[config.mk]
export PLATFORM = ihp-sg13g2
export DESIGN_NAME = cpu_clock_ctrl
export DESIGN_NICKNAME = d
export VERILOG_FILES = /design/src/rtl/cpu_clock_ctrl.sv
export SDC_FILE = /design/constraint.sdc
export NUM_CORES = 1
export LEC_CHECK = 0
export ABC_AREA = 1
export BUFFER_PORTS_ARGS = -buffer_cell sg13g2_buf_4
export CAP_MARGIN = 10
export CORE_MARGIN = 18
export CORE_UTILIZATION = 40
export CTS_CLUSTER_SIZE = 5
export DETAILED_ROUTE_END_ITERATION = 7
export HOLD_SLACK_MARGIN = 0.06
export SYNTH_ARGS = -nofsm -noshare
export SYNTH_HDL_FRONTEND = slang
export SYNTH_SLANG_ARGS = --single-unit
export TNS_END_PERCENT = 10
[constraint.sdc]
create_clock -name clk -period 2.8 [get_ports clk]
set_input_delay 0.42 -clock clk [delete_from_list [all_inputs] [get_ports clk]]
set_output_delay 0.42 -clock clk [all_outputs]
set_load 0.02 [all_outputs]
[src/rtl/cpu_clock_ctrl.sv]
// cpu_clock_ctrl: derives the slow CPU clock cpu_clk from clk, with run / step / burst / hold modes,
// a synchronised and debounced step button, a CPU-cycle counter and an optional PC breakpoint.
// Ports: clk, rst (async active-low); mode, step_btn, burst_len, pc, break_pc, break_valid in;
//        cpu_clk, cpu_clk_rise, busy, cycle_cnt, break_hit out. All outputs are registered.
// Breakpoint logic is compiled in only when CLKCTRL_BREAK_EN is defined; otherwise break_hit is 0.
module cpu_clock_ctrl #(
   parameter int DIV_HALF   = 5000000,
   parameter int DEB_CYCLES = 1000000,
   parameter int BURST_W    = 8,
   parameter int CNT_W      = 16
) (
   input  logic               clk,
   input  logic               rst,
   input  logic [1:0]         mode,
   input  logic               step_btn,
   input  logic [BURST_W-1:0] burst_len,
   input  logic [15:0]        pc,
   input  logic [15:0]        break_pc,
   input  logic               break_valid,
   output logic               cpu_clk,
   output logic               cpu_clk_rise,
   output logic               busy,
   output logic [CNT_W-1:0]   cycle_cnt,
   output logic               break_hit
);

   localparam int PH_W = (DIV_HALF > 1) ? $clog2(DIV_HALF) : 1;
   localparam int DB_W = (DEB_CYCLES > 1) ? $clog2(DEB_CYCLES + 1) : 1;
   localparam logic [PH_W-1:0] PH_LAST = PH_W'(DIV_HALF - 1);
   localparam logic [DB_W-1:0] DB_LAST = DB_W'(DEB_CYCLES - 1);

   localparam logic [1:0] M_RUN   = 2'b00;
   localparam logic [1:0] M_STEP  = 2'b01;
   localparam logic [1:0] M_BURST = 2'b10;

   typedef enum logic [1:0] {
      S_IDLE = 2'd0,
      S_HIGH = 2'd1,
      S_LOW  = 2'd2
   } state_t;

   // ------------------------------------------------------------------
   // Step button: 2-FF synchroniser followed by a stability counter.
   // ------------------------------------------------------------------
   logic            btn_meta;
   logic            btn_sync;
   logic            btn_acc;
   logic            step_evt;
   logic [DB_W-1:0] deb_cnt;

   always_ff @(posedge clk or negedge rst) begin
      if (!rst) begin
         btn_meta <= 1'b0;
         btn_sync <= 1'b0;
         btn_acc  <= 1'b0;
         step_evt <= 1'b0;
         deb_cnt  <= '0;
      end else begin
         btn_meta <= step_btn;
         btn_sync <= btn_meta;
         step_evt <= 1'b0;
         if (btn_sync == btn_acc) begin
            // level agrees with the accepted one: any pending change was a bounce
            deb_cnt <= '0;
         end else if (deb_cnt == DB_LAST) begin
            // DEB_CYCLES consecutive samples of the new level seen
            deb_cnt  <= '0;
            btn_acc  <= btn_sync;
            step_evt <= btn_sync;
         end else begin
            deb_cnt <= deb_cnt + DB_W'(1);
         end
      end
   end

   // ------------------------------------------------------------------
   // Breakpoint qualification
   // ------------------------------------------------------------------
   logic brk_match;   // start/continue would hit the breakpoint
   logic brk_step;    // step event that releases a halted CPU for one cycle
   logic hit_set;

`ifdef CLKCTRL_BREAK_EN
   assign brk_match = break_valid && (pc == break_pc) && ((mode == M_RUN) || (mode == M_BURST));
   assign brk_step  = break_hit && step_evt && (mode != 2'b11);

   always_ff @(posedge clk or negedge rst) begin
      if (!rst)
         break_hit <= 1'b0;
      else if (hit_set)
         break_hit <= 1'b1;
      else if (step_evt)
         break_hit <= 1'b0;
   end
`else
   assign brk_match = 1'b0;
   assign brk_step  = 1'b0;
   assign break_hit = 1'b0;
   logic unused_break;
   assign unused_break = ^{pc, break_pc, break_valid, hit_set};
`endif

   // ------------------------------------------------------------------
   // Clock FSM
   // ------------------------------------------------------------------
   state_t             state, state_nxt;
   logic [PH_W-1:0]    phase, phase_nxt;
   logic [BURST_W-1:0] burst_rem, rem_nxt;
   logic               single, single_nxt;   // current cycle is a breakpoint step-off
   logic               rise_nxt;

   always_comb begin
      state_nxt  = state;
      phase_nxt  = phase;
      rem_nxt    = burst_rem;
      single_nxt = single;
      hit_set    = 1'b0;
      case (state)
         S_IDLE: begin
            phase_nxt = '0;
            if (brk_step) begin
               state_nxt  = S_HIGH;
               single_nxt = 1'b1;
               rem_nxt    = '0;
            end else begin
               case (mode)
                  M_RUN: begin
                     if (brk_match) hit_set = 1'b1;
                     else           state_nxt = S_HIGH;
                  end
                  M_STEP: begin
                     if (step_evt) state_nxt = S_HIGH;
                  end
                  M_BURST: begin
                     if (step_evt && (burst_len != '0)) begin
                        if (brk_match) begin
                           hit_set = 1'b1;
                        end else begin
                           state_nxt = S_HIGH;
                           rem_nxt   = burst_len;
                        end
                     end
                  end
                  default: ;  // hold: never starts
               endcase
            end
         end
         S_HIGH: begin
            if (phase == PH_LAST) begin
               state_nxt = S_LOW;
               phase_nxt = '0;
            end else begin
               phase_nxt = phase + PH_W'(1);
            end
         end
         S_LOW: begin
            if (phase == PH_LAST) begin
               // cycle boundary: default is to stop and clear burst state
               phase_nxt  = '0;
               state_nxt  = S_IDLE;
               rem_nxt    = '0;
               single_nxt = 1'b0;
               if (!single) begin
                  case (mode)
                     M_RUN: begin
                        if (brk_match) hit_set = 1'b1;
                        else           state_nxt = S_HIGH;
                     end
                     M_BURST: begin
                        // burst_rem of 0 or 1 means this was the last cycle (or the
                        // burst was never loaded because mode changed from run)
                        if (burst_rem > BURST_W'(1)) begin
                           if (brk_match) begin
                              hit_set = 1'b1;
                           end else begin
                              state_nxt = S_HIGH;
                              rem_nxt   = burst_rem - BURST_W'(1);
                           end
                        end
                     end
                     default: ;
                  endcase
               end
            end else begin
               phase_nxt = phase + PH_W'(1);
            end
         end
         default: state_nxt = S_IDLE;
      endcase
   end

   assign rise_nxt = (state_nxt == S_HIGH) && (state != S_HIGH);

   always_ff @(posedge clk or negedge rst) begin
      if (!rst) begin
         state        <= S_IDLE;
         phase        <= '0;
         burst_rem    <= '0;
         single       <= 1'b0;
         cpu_clk      <= 1'b0;
         cpu_clk_rise <= 1'b0;
         busy         <= 1'b0;
         cycle_cnt    <= '0;
      end else begin
         state        <= state_nxt;
         phase        <= phase_nxt;
         burst_rem    <= rem_nxt;
         single       <= single_nxt;
         cpu_clk      <= (state_nxt == S_HIGH);
         cpu_clk_rise <= rise_nxt;
         busy         <= (state_nxt != S_IDLE);
         if (rise_nxt)
            cycle_cnt <= cycle_cnt + CNT_W'(1);
      end
   end

endmodule
==> key figures, run 1 <==
CTS
  – Clock Latency Late Sink: 330 ps
  – Clock Path Buffers: 2
  – Clock root cell: buf_4
  – CTS sink cnt: 75
  – Post_cts resized: 0
  – CTS tree: done
  – Worst-path clk slew: 30 ps
  – # H-tree levels: 4
  – Hold buffer count at CTS: 0
  – Setup Buffers After CTS: 0
  – Num CTS Buffers: 17

Worst setup path
  – Type of the worst setup path: flop to flop
  – WP depth: 13
  – Dominant delay contributor by cell family on the critical path: simple AND/OR/NAND/NOR gates
  – Slowest-stage cell, CP: dfrbpq_1
  – CP bufs+invs: 2
  – Worst stage delay on the critical path: 200 ps
  – Max FO, Critical Path: 8
  – Worst reg2reg path depth: 13
  – Startpoint types: flop
  – Critical path arrival: ~2000 ps
  – CP cell instances: nand2_1 > nor3_1 > nand2_1 > nor3_1 > and2_1 > nand2_1 > o21ai_1 > a21oi_2 > buf_1 > inv_1 > nand3_1 > nor2b_1 > xnor2_1
  – WP data required: 3010 ps
  – Setup crit end kind: flop
  – Most common cell on crit path: nand2_1

Synth
  – Post-Syn Area per Cell: roughly 15 µm²
  – FF+latch count, synth: 75
  – Synth top cells by count: dfrbpq_1 (75), inv_1 (67), nor2_1 (61)
  – Main flop type after synthesis: dfrbpq_1
  – Synth area leader: dfrbpq_1
  – Sequential fraction of the synthesis area: a little under three fifths
  – Cells after synthesis: 428
  – Synth Net Count: 474
  – Yosys cell types: 27
  – Cell Area, Synth: 0.00662 mm²
  – Area share of the largest cell type after synthesis: 55.5%
  – Synth area leaders: dfrbpq_1 (56%), nor2_1 (6.7%), inv_1 (5.5%)
  – Most frequent cell after synthesis: dfrbpq_1
  – Synth Warn #: 1

Pwr
  – Power density over cell area: around 300 mW/mm²
  – Max rail drop VDD: 0.00390 V
  – Design Power: 2220 µW
  – Leakage: 0.562 µW

STA
  – Setup ws final: 978 ps
  – Least-Margin Pin Slew: between 300 and 400 ps
  – Max-fanout violation count: 1
  – Sum Neg Setup Slack: 0 ps
  – Crit path time final: 1820 ps
  – Fmax: 549 MHz
  – Final setup violation count: 0
  – Relative slew margins: 86.9%
  – RSZ-0062 raised after global routing: false
  – Hold slack final: 174 ps
  – Fin. Hold Viols: 0
  – Period utilization: 65.1%
  – Max Slew Vio Count: 0
  – Worst clock skew: 3.78 ps

Floorplanning
  – Tapcells: 0
  – Die X: 165 µm
  – # IOs: 66
  – Core area: approximately 0.016 mm²
  – Die Y: between 150 and 200 µm
  – Die area: 0.0271 mm²
  – Starting density of the core: 41.4%
  – Row count: 33

Placement
  – Hpwl dp: 7790 µm
  – # port buffers: 31
  – Setup slack after placement: 977 ps
  – RePlAce Congestion: about 0.49

Global route
  – Total GRT Usage: around 5.5%
  – First-pass GRT wire length: about 17000 µm
  – Antenna violations before repair: 0
  – Largest net degree at the start of global routing: 17
  – GRT overflow: 0
  – Vias in the first global route: ~3000

Routing
  – Wl on Metal2: approximately 5600 µm
  – Post-Route WL: 10100 µm
  – Vias per inst: 5.84
  – DRC Markers: 0
  – Metal3 wire length: about 4400 µm
  – Drt pass-1 iters: 4
  – DR WL/cell: 20.4 µm
  – Via count: 2892
  – Routed wl Metal4: approximately 110 µm
  – Final ANT Viol Nets: 0
  – Starting DRC count in detailed routing: approximately 110

Cells and area
  – # diodes: 0
  – Share of layout cells above drive strength 1: 11.7%
  – Layout Nets: 538
  – Area growth from synthesis to layout: 14.7%

Run status
  – Status: finished with violations
  – Failing checks: max-fanout violations

Job
  – Maxcap violations: 0

Hold path
  – Worst Hold Class: input pin to flop
  – Hold Path Stages: 1
==> layout by cell type (no fill, tap or decap), types with 2 or more instances in the layout <==
master    netlist  routed
nand2_1        47      47
nor3_2          4       4
xor2_1          4       4
nand2_2         2       2
o21ai_1        31      31
and2_1          3       3
nor2b_1         7       7
nor2_1         61      61
a22oi_1         8       8
xnor2_1        12      12
nand4_1         7       7
nand2b_1        5       5
nor4_1          7       7
inv_1          67      72
buf_1           5      19
buf_4           0      32
nand3b_1        2       2
a21oi_1        15      15
nand3_1        22      22
dfrbpq_1       75      75
buf_8           0      16
nor3_1         37      37
==> registers in the layout, indices dropped and copies added (netlist names) <==
name / flops
busy: 1
step_evt: 1
cpu_clk_rise: 1
btn_sync: 1
btn_acc: 1
cpu_clk: 1
state: 1
btn_meta: 1
burst_rem: 8
phase: 23
deb_cnt: 20
cycle_cnt: 16
==> per-layer routing <==
layer	part of all wire, %	track usage, %	vias up
Metal1	-	-	1589
Metal2	56	14.0	1273
Metal3	43	8.72	30
Metal4	1.1	0	0
Metal5	0	0	-
==> final cells by class <==
class	instances	area (µm²)
Clock buffer	17	392
Clock inverter	5	27.2
Fill cell	947	8400
Inverter	67	365
Multi-Input combinational cell	280	2540
Sequential cell	75	3670
Tie cell	1	7.26
Timing Repair Buffer	50	588
==> where the power goes <==
group	switching [µW]	internal, µW	total (µW)
combinational	34.5	26.7	61.3
sequential	9.08	1440	1450
clock	275	435	711
total	319	1900	2220
==> cells by family (layout without fill, tap and decap cells) <==
kind of cell | after synthesis | after routing | share of synthesized area, %
AO/OA/AOI/OAI | 56 | 56 | 8.03
AND/OR/NAND/NOR | 208 | 208 | 26.8
flip-flops | 75 | 75 | 55.5
other | 1 | 1 | 0.110
XOR/XNOR | 16 | 16 | 3.51
buffers and inverters | 72 | 139 | 6.06
==> path summary, 6_finish.rpt <==
kind / endpoint / slack [ps] / startpoint
worst max-delay path: cycle_cnt[3] / 980 / phase[3]
worst min-delay path: btn_meta / 170 / step_btn
worst max register to register: cycle_cnt[3] / 980 / phase[3]
worst min register to register: btn_sync / 200 / btn_meta
max in group asynchronous: phase[21] / 1740 / rst
min in group asynchronous: cycle_cnt[3] / 280 / rst
==> worst register-to-register path, stage by stage (launching register included) <==
cell	delay (ps)
dfrbpq_1	200
nand2_1	70
nor3_1	120
nand2_1	90
nor3_1	100
and2_1	190
nand2_1	110
o21ai_1	140
a21oi_2	100
buf_1	150
inv_1	100
nand3_1	140
nor2b_1	100
xnor2_1	100
==> metrics by stage <==
stage          instances  cell area [µm²]  util [%]
2_1_floorplan        428             6620         -
3_3_place_gp         473             7170      44.9
3_5_place_dp         473             7170      44.9
4_1_cts              495             7590      47.5
5_1_grt              495             7590      47.5
6_report             495             7590      47.5
Power figures use the tool's default switching activity.
==> run 2, diff against run 1 <==
--- a/config.mk
+++ b/config.mk
@@ -5,7 +5,7 @@
 export SDC_FILE = /design/constraint.sdc
 export NUM_CORES = 1
 export LEC_CHECK = 0
-export ABC_AREA = 1
+export ABC_AREA = 0
 export BUFFER_PORTS_ARGS = -buffer_cell sg13g2_buf_4
 export CAP_MARGIN = 10
 export CORE_MARGIN = 18
==> constraint.sdc (replaced) <==
create_clock -name clk -period 1.65 [get_ports clk]
set_input_delay 0.2475 -clock clk [delete_from_list [all_inputs] [get_ports clk]]
set_output_delay 0.2475 -clock clk [all_outputs]
set_load 0.02 [all_outputs]
==> run 2 against run 1 <==
The run still ends with max-fanout violations unresolved. Power up 67%. Register-to-register slack worse by 830 ps. Global-route usage about the same. Core utilization decreased by 0.16 points. Sequential share of layout area fell by 2.5 points. Non-clock buffer count grew 16. Combinational power up 20%. Clock power is 69% higher.
==> key figures, run 2 <==
Floorplanning
  – # IOs: between 60 and 70
  – Die X: 168 µm
  – Die area: between 0.02 and 0.03 mm²
  – Core area: 0.0169 mm²
  – Die Y: 168 µm
  – Starting density of the core: between 40% and 50%
  – Row count: 34
  – Tapcells: 0

Pwr
  – Clock share of power: 32.4%
  – Reg power frac: 65.6%
  – Leakage: 0.594 µW
  – Max rail drop VDD: 0.00523 V
  – Logic pwr share: 2.0%
  – P_int: between 3000 and 4000 µW
  – Design Power: 3710 µW
  – Power density over cell area: between 400 and 500 mW/mm²
  – Sw Share: 13.8%
  – Net Sw Power: 512 µW

Placement
  – # port buffers: 31
  – RePlAce Congestion: around 0.48
  – Hpwl dp: approximately 8300 µm

Synth
  – FF+latch count, synth: 75
  – Cell Area, Synth: approximately 0.007 mm²
  – Main flop type after synthesis: dfrbpq_1
  – Synth area leader: dfrbpq_1
  – Cells after synthesis: 418
  – Simple-gate share of the synthesized area: about a quarter
  – Largest family of logic cells by synthesized area: simple AND/OR/NAND/NOR gates
  – Area share of the largest cell type after synthesis: 52.6%
  – Yosys cell types: 32
  – Synth top cells by count: dfrbpq_1 (75), nor2_1 (53), nand2_1 (27), nor3_1 (27), o21ai_1 (25)
  – Synth area leaders: dfrbpq_1 (53%), nor2_1 (5.5%), xor2_1 (5.0%)
  – Post-synthesis xor/xnor area fraction: 8.72%
  – Synth Warn #: 1
  – Post-synthesis mux area share: 0%
  – Compound-Gate Fraction of Synth Area: 8.95%
  – Most frequent cell after synthesis: dfrbpq_1
  – Sequential fraction of the synthesis area: 52.6%
  – Synth Net Count: 464
  – Post-Syn Area per Cell: 16.7 µm²

Cells and area
  – Layout Nets: 533
  – Most common cell after layout, fill and taps aside: dfrbpq_1
  – # diodes: 0
  – Register bank with the most flops: phase
  – Number of flip-flops in the largest register: 23
  – Largest regs: phase x23, deb_cnt x20, cycle_cnt x16
  – Most frequent cells in the layout: dfrbpq_1 (75), nor2_1 (53), buf_4 (32)
  – Share of layout cells above drive strength 1: 12.0%
  – Area growth from synthesis to layout: 14.4%

STA
  – Max-fanout violation count: 1
  – Final setup violation count: 0
  – Fmax: 668 MHz
  – Crit path time final: 1500 ps
  – Fin. Hold Viols: 0
  – Max Slew Vio Count: 0
  – Relative slew margins: 84.8%
  – Period utilization: 90.8%
  – RSZ-0062 raised after global routing: false
  – Worst clock skew: around 4.5 ps
  – Sum Neg Setup Slack: 0 ps
  – Least-Margin Pin Slew: ~380 ps

Global route
  – Total GRT Usage: 5.54%
  – Largest net degree at the start of global routing: 17
  – Antenna violations before repair: 0
  – GRT overflow: 0
  – First-pass GRT wire length: 18200 µm
  – Vias in the first global route: 3095

Routing
  – Final ANT Viol Nets: 0
  – Via count: 2955
  – Vias per inst: about 6.0
  – Drt pass-1 iters: 4
  – Post-Route WL: approximately 11000 µm
  – DR WL/cell: 22.1 µm
  – DRC Markers: 0
  – Starting DRC count in detailed routing: 140

Worst setup path
  – Reg2reg start: phase[0]
  – WP data required: 1860 ps
  – Worst stage delay on the critical path: around 220 ps
  – Worst reg2reg path depth: 9
  – Crit path launch: phase[0]
  – R2R setup slack: between 150 and 200 ps
  – Max FO, Critical Path: 8
  – Critical path arrival: 1710 ps
  – Most common cell on crit path: buf_2
  – Dominant delay contributor by cell family on the critical path: simple AND/OR/NAND/NOR gates
  – CP bufs+invs: 3
  – Slowest-stage cell, CP: dfrbpq_1
  – Type of the worst setup path: flop to flop
  – WP depth: 9
  – Setup crit end kind: flop
  – Startpoint types: flop
  – CP endpoint: cycle_cnt[3]
  – CP cell instances: nand3_1 > buf_2 > nor4_2 > and2_2 > a22oi_1 > buf_8 > buf_2 > nor3_1 > xor2_1
  – FF-to-FF End: cycle_cnt[3]

CTS
  – Clock root cell: buf_4
  – Worst-path clk slew: 30 ps
  – Clock Latency Late Sink: 330 ps
  – Num CTS Buffers: 17
  – Clock Path Buffers: 2
  – CTS tree: done
  – CTS sink cnt: 75
  – # H-tree levels: 4

Run status
  – Failing checks: max-fanout violations
  – Status: finished with violations

Hold path
  – Worst Hold Class: input pin to flop

Job
  – Maxcap violations: 0
==> run 2: cell count changes after synthesis, sizes merged, moves of 7 or more <==
cell   delta
inv      -45
nand2    -22
nand4     +8
nor3     -13
nor2      -8
xor2     +20
buf      +11
and2      +7
nor4      +7
==> run 2: power by group through the flow <==
stage               sequential (µW)  combinational, µW  clock (µW)
floorplan                      2460               20.3           0
global placement               2460               71.5           0
detailed placement             2460               72.5           0
CTS                            2440               74.1        1230
global route                   2430               81.3        1310
finish                         2440               73.4        1200
==> run 2: logic make-up (layout without fill, tap and decap cells) <==
family,Yosys count,count (layout)
xor gates and xnor gates,42,42
buffers and inverters,38,110
other,1,1
and+or+nand+nor,199,199
DFF,75,75
AOI/OAI and AO/OA,63,63
==> run 2: worst min path at each step <==
stage / start / endpoint / slack, ps / cells past startpoint
after floorplan: btn_meta / btn_sync / 180 / 0
after global placement: btn_meta / btn_sync / 180 / 0
after detailed placement: btn_meta / btn_sync / 190 / 0
after CTS: burst_len[7] / burst_rem[7] / 100 / 3
after global routing: burst_len[7] / burst_rem[7] / 90 / 3
final: burst_len[7] / burst_rem[7] / 110 / 3
==> run 2: timing repair <==
item,4_1_cts,5_1_grt
hold endpoints to repair,1,0
hold buffers,1,0
setup buffers,0,0
gates resized for setup,0,2
endpoints found under the setup margin,0,1
==> run 2: layout make-up <==
cell class | count | area (µm²)
fill | 997 | 8910
sequential | 75 | 3670
multi-input combinational | 304 | 3040
timing repair buffer | 66 | 735
clock buffer | 17 | 392
inverter | 22 | 120
clock inverter | 5 | 27.2
tie | 1 | 7.26
==> run 2: tightest hold or removal path, cell delays in order <==
cell and delay [ps]:
buf_4 60, nand2_1 50, nand2_1 50
==> run 2: through the flow <==
stage	utilization (%)	setup WS (ps)	instances	hold slack [ps]	instance area, µm²
finish	47.3	152	490	109	8000
global route	47.3	40.3	490	91.9	8000
CTS	47.3	82.6	490	95.1	7990
detailed placement	44.7	107	467	185	7550
global placement	44.7	169	467	184	7550
floorplan	-	307	418	184	6990
==> run 2: layer usage <==
layer | vias up | global-route usage, % | routed length [µm]
Metal5 | - | 0 | 0
Metal4 | 0 | 0 | 189
Metal3 | 30 | 8.54 | 4540
Metal2 | 1285 | 14.3 | 6110
Metal1 | 1640 | - | -
==> run 3, diff against run 2 <==
--- a/config.mk
+++ b/config.mk
@@ -12,7 +12,8 @@
 export CORE_UTILIZATION = 40
 export CTS_CLUSTER_SIZE = 5
 export DETAILED_ROUTE_END_ITERATION = 7
-export HOLD_SLACK_MARGIN = 0.06
+export GPL_TIMING_DRIVEN = 0
+export HOLD_SLACK_MARGIN = 0.03
 export SYNTH_ARGS = -nofsm -noshare
 export SYNTH_HDL_FRONTEND = slang
 export SYNTH_SLANG_ARGS = --single-unit
==> constraint.sdc (replaced) <==
create_clock -name clk -period 1.65 [get_ports clk]
set_input_delay 0.0825 -clock clk [delete_from_list [all_inputs] [get_ports clk]]
set_output_delay 0.0825 -clock clk [all_outputs]
set_load 0.02 [all_outputs]
==> run 3 against run 2 <==
The run still ends with max-fanout violations unresolved. Clock skew grew 4.3 ps. Combinational power grew 19%. Routed wire length rose by 7.2%. Via count increased by 6.0%. Critical path type unchanged. Flip-flop and latch count did not move.
==> key figures, run 3 (synthesis gave the netlist of run 2 again) <==
Run status
  – Status: finished with violations
  – Failing checks: max-fanout violations

CTS
  – CTS tree: done
  – Clock root cell: buf_4
  – Num CTS Buffers: 17
  – Clock Path Buffers: 2
  – CTS sink cnt: 75
  – Clock Latency Late Sink: 340 ps
  – # H-tree levels: 4
  – Worst-path clk slew: about 30 ps

Routing
  – Vias per inst: approximately 6.2
  – Via count: 3131
  – Drt pass-1 iters: 4
  – Starting DRC count in detailed routing: 190
  – DRC Markers: 0
  – Final ANT Viol Nets: 0
  – Post-Route WL: ~12000 µm
  – DR WL/cell: 22.9 µm

Pwr
  – Max rail drop VDD: 0.00557 V
  – Sw Share: 13.9%
  – Reg power frac: around 65%
  – Power density over cell area: 452 mW/mm²
  – Net Sw Power: approximately 520 µW
  – Design Power: approximately 3700 µW
  – Clock share of power: 32.3%
  – P_int: approximately 3200 µW
  – Leakage: 0.584 µW
  – Logic pwr share: 2.4%

Worst setup path
  – Setup crit end kind: flop
  – Type of the worst setup path: flop to flop
  – R2R setup slack: 70 ps
  – WP data required: 1850 ps
  – Critical path arrival: 1780 ps
  – Worst reg2reg path depth: 10
  – Startpoint types: flop
  – FF-to-FF End: cycle_cnt[8]
  – Reg2reg start: phase[0]
  – Max FO, Critical Path: 8
  – Crit path launch: phase[0]

Cells and area
  – Register bank with the most flops: phase
  – Most common cell after layout, fill and taps aside: dfrbpq_1
  – Area growth from synthesis to layout: 17.9%
  – # diodes: 0
  – Share of layout cells above drive strength 1: 13.6%
  – # fillers: 993
  – Largest regs: phase x23, deb_cnt x20, cycle_cnt x16
  – Number of flip-flops in the largest register: 23
  – Finished Cell Area: 0.00824 mm²
  – Layout Nets: 550
  – Most frequent cells in the layout: dfrbpq_1 (75), nor2_1 (53), buf_4 (37)

Placement
  – RePlAce Congestion: around 0.48
  – Setup slack after placement: -149 ps
  – # port buffers: 31
  – Placed cell area: approximately 0.0076 mm²
  – Hpwl dp: 8930 µm

Global route
  – Largest net degree at the start of global routing: 17
  – GRT overflow: 0
  – Total GRT Usage: under 10%
  – First-pass GRT wire length: 19500 µm
  – Antenna violations before repair: 0
  – Vias in the first global route: about 3200

STA
  – Max-fanout violation count: 1
  – Least-Margin Pin Slew: between 300 and 400 ps
  – Setup ws final: 73.1 ps
  – Fmax: ~630 MHz
  – Relative slew margins: 84.8%
  – RSZ-0062 raised after global routing: true
  – Crit path time final: 1580 ps
  – Period utilization: 95.6%
  – Final setup violation count: 0
  – Sum Neg Setup Slack: 0 ps
  – Worst clock skew: 8.77 ps
  – Fin. Hold Viols: 0
  – Max Slew Vio Count: 0

Hold path
  – Worst Hold Class: input pin to async pin

Job
  – Maxcap violations: 0

Floorplanning
  – Core area: about 0.017 mm²
  – Starting density of the core: 41.3%
  – Die area: approximately 0.028 mm²
  – Die X: 168 µm
  – Die Y: between 150 and 200 µm
  – Row count: 34
  – # IOs: 66
  – Tapcells: 0
run 3: changes by cell type in the layout (fill, tap and decap cells not counted), sizes merged:
cell | before | now
buf | 82 | 91
dlygate4sd3 | 1 | 9
run 3: power groups by stage:
stage               sequential [µW]  combinational (µW)  clock [µW]
detailed placement             2460                74.6           0
global route                   2430                96.8        1300
CTS                            2430                88.8        1230
floorplan                      2460                20.3           0
global placement               2460                65.4           0
finish                         2440                87.7        1200
run 3: how the worst max path moves through the flow:
stage                                to  slack (ps)  cells past startpoint
after floorplan           cycle_cnt[13]         310                      9
after global placement        phase[20]         100                      7
after detailed placement  cycle_cnt[11]        -150                     11
after CTS                 cycle_cnt[11]           9                     11
after global routing       cycle_cnt[3]         -60                     11
final                      cycle_cnt[8]          70                     10
run 3: area by class of cell:
class,count,area [µm²],area share [%]
plain buffers,16,154,1.87
clock buffers,17,392,4.76
clock inverters,5,27.2,0.330
inverters,22,120,1.45
multi-input cells,304,3060,37.1
flip-flops and latches,75,3670,44.6
tie cells,1,7.26,0.0881
repair buffers,67,806,9.78
run 3: critical path, stage by stage (launching register included):
cell and delay (ps):
dfrbpq_1 230, nand3_1 100, buf_4 110, nor4_2 150
and2_2 170, a22oi_1 90, buf_2 130, buf_4 90
buf_2 120, nor3_1 150, xnor2_1 110
run 3: timing repair:
action / CTS / global route
hold endpoints to repair: 9 / 0
hold buffers: 9 / 0
pin swaps: 2 / 1
setup buffers: 4 / 1
gates resized for setup: 2 / 4
endpoints found under the setup margin: 8 / 15
run 3: per-stage QoR:
step | std cells | hold WS (ps) | utilization, %
2_1_floorplan | 418 | 115 | -
3_3_place_gp | 449 | 174 | 44.0
3_5_place_dp | 471 | 174 | 45.0
4_1_cts | 506 | 83.9 | 48.5
5_1_grt | 507 | 79.5 | 48.7
6_report | 507 | 89.8 | 48.7
run 3: metal layers:
layer	global-route usage [%]	vias to the layer above	wire (µm)
Metal5	0	-	0
Metal2	15.4	1395	6460
Metal1	-	1674	-
Metal4	0	0	267
Metal3	9.22	62	4900
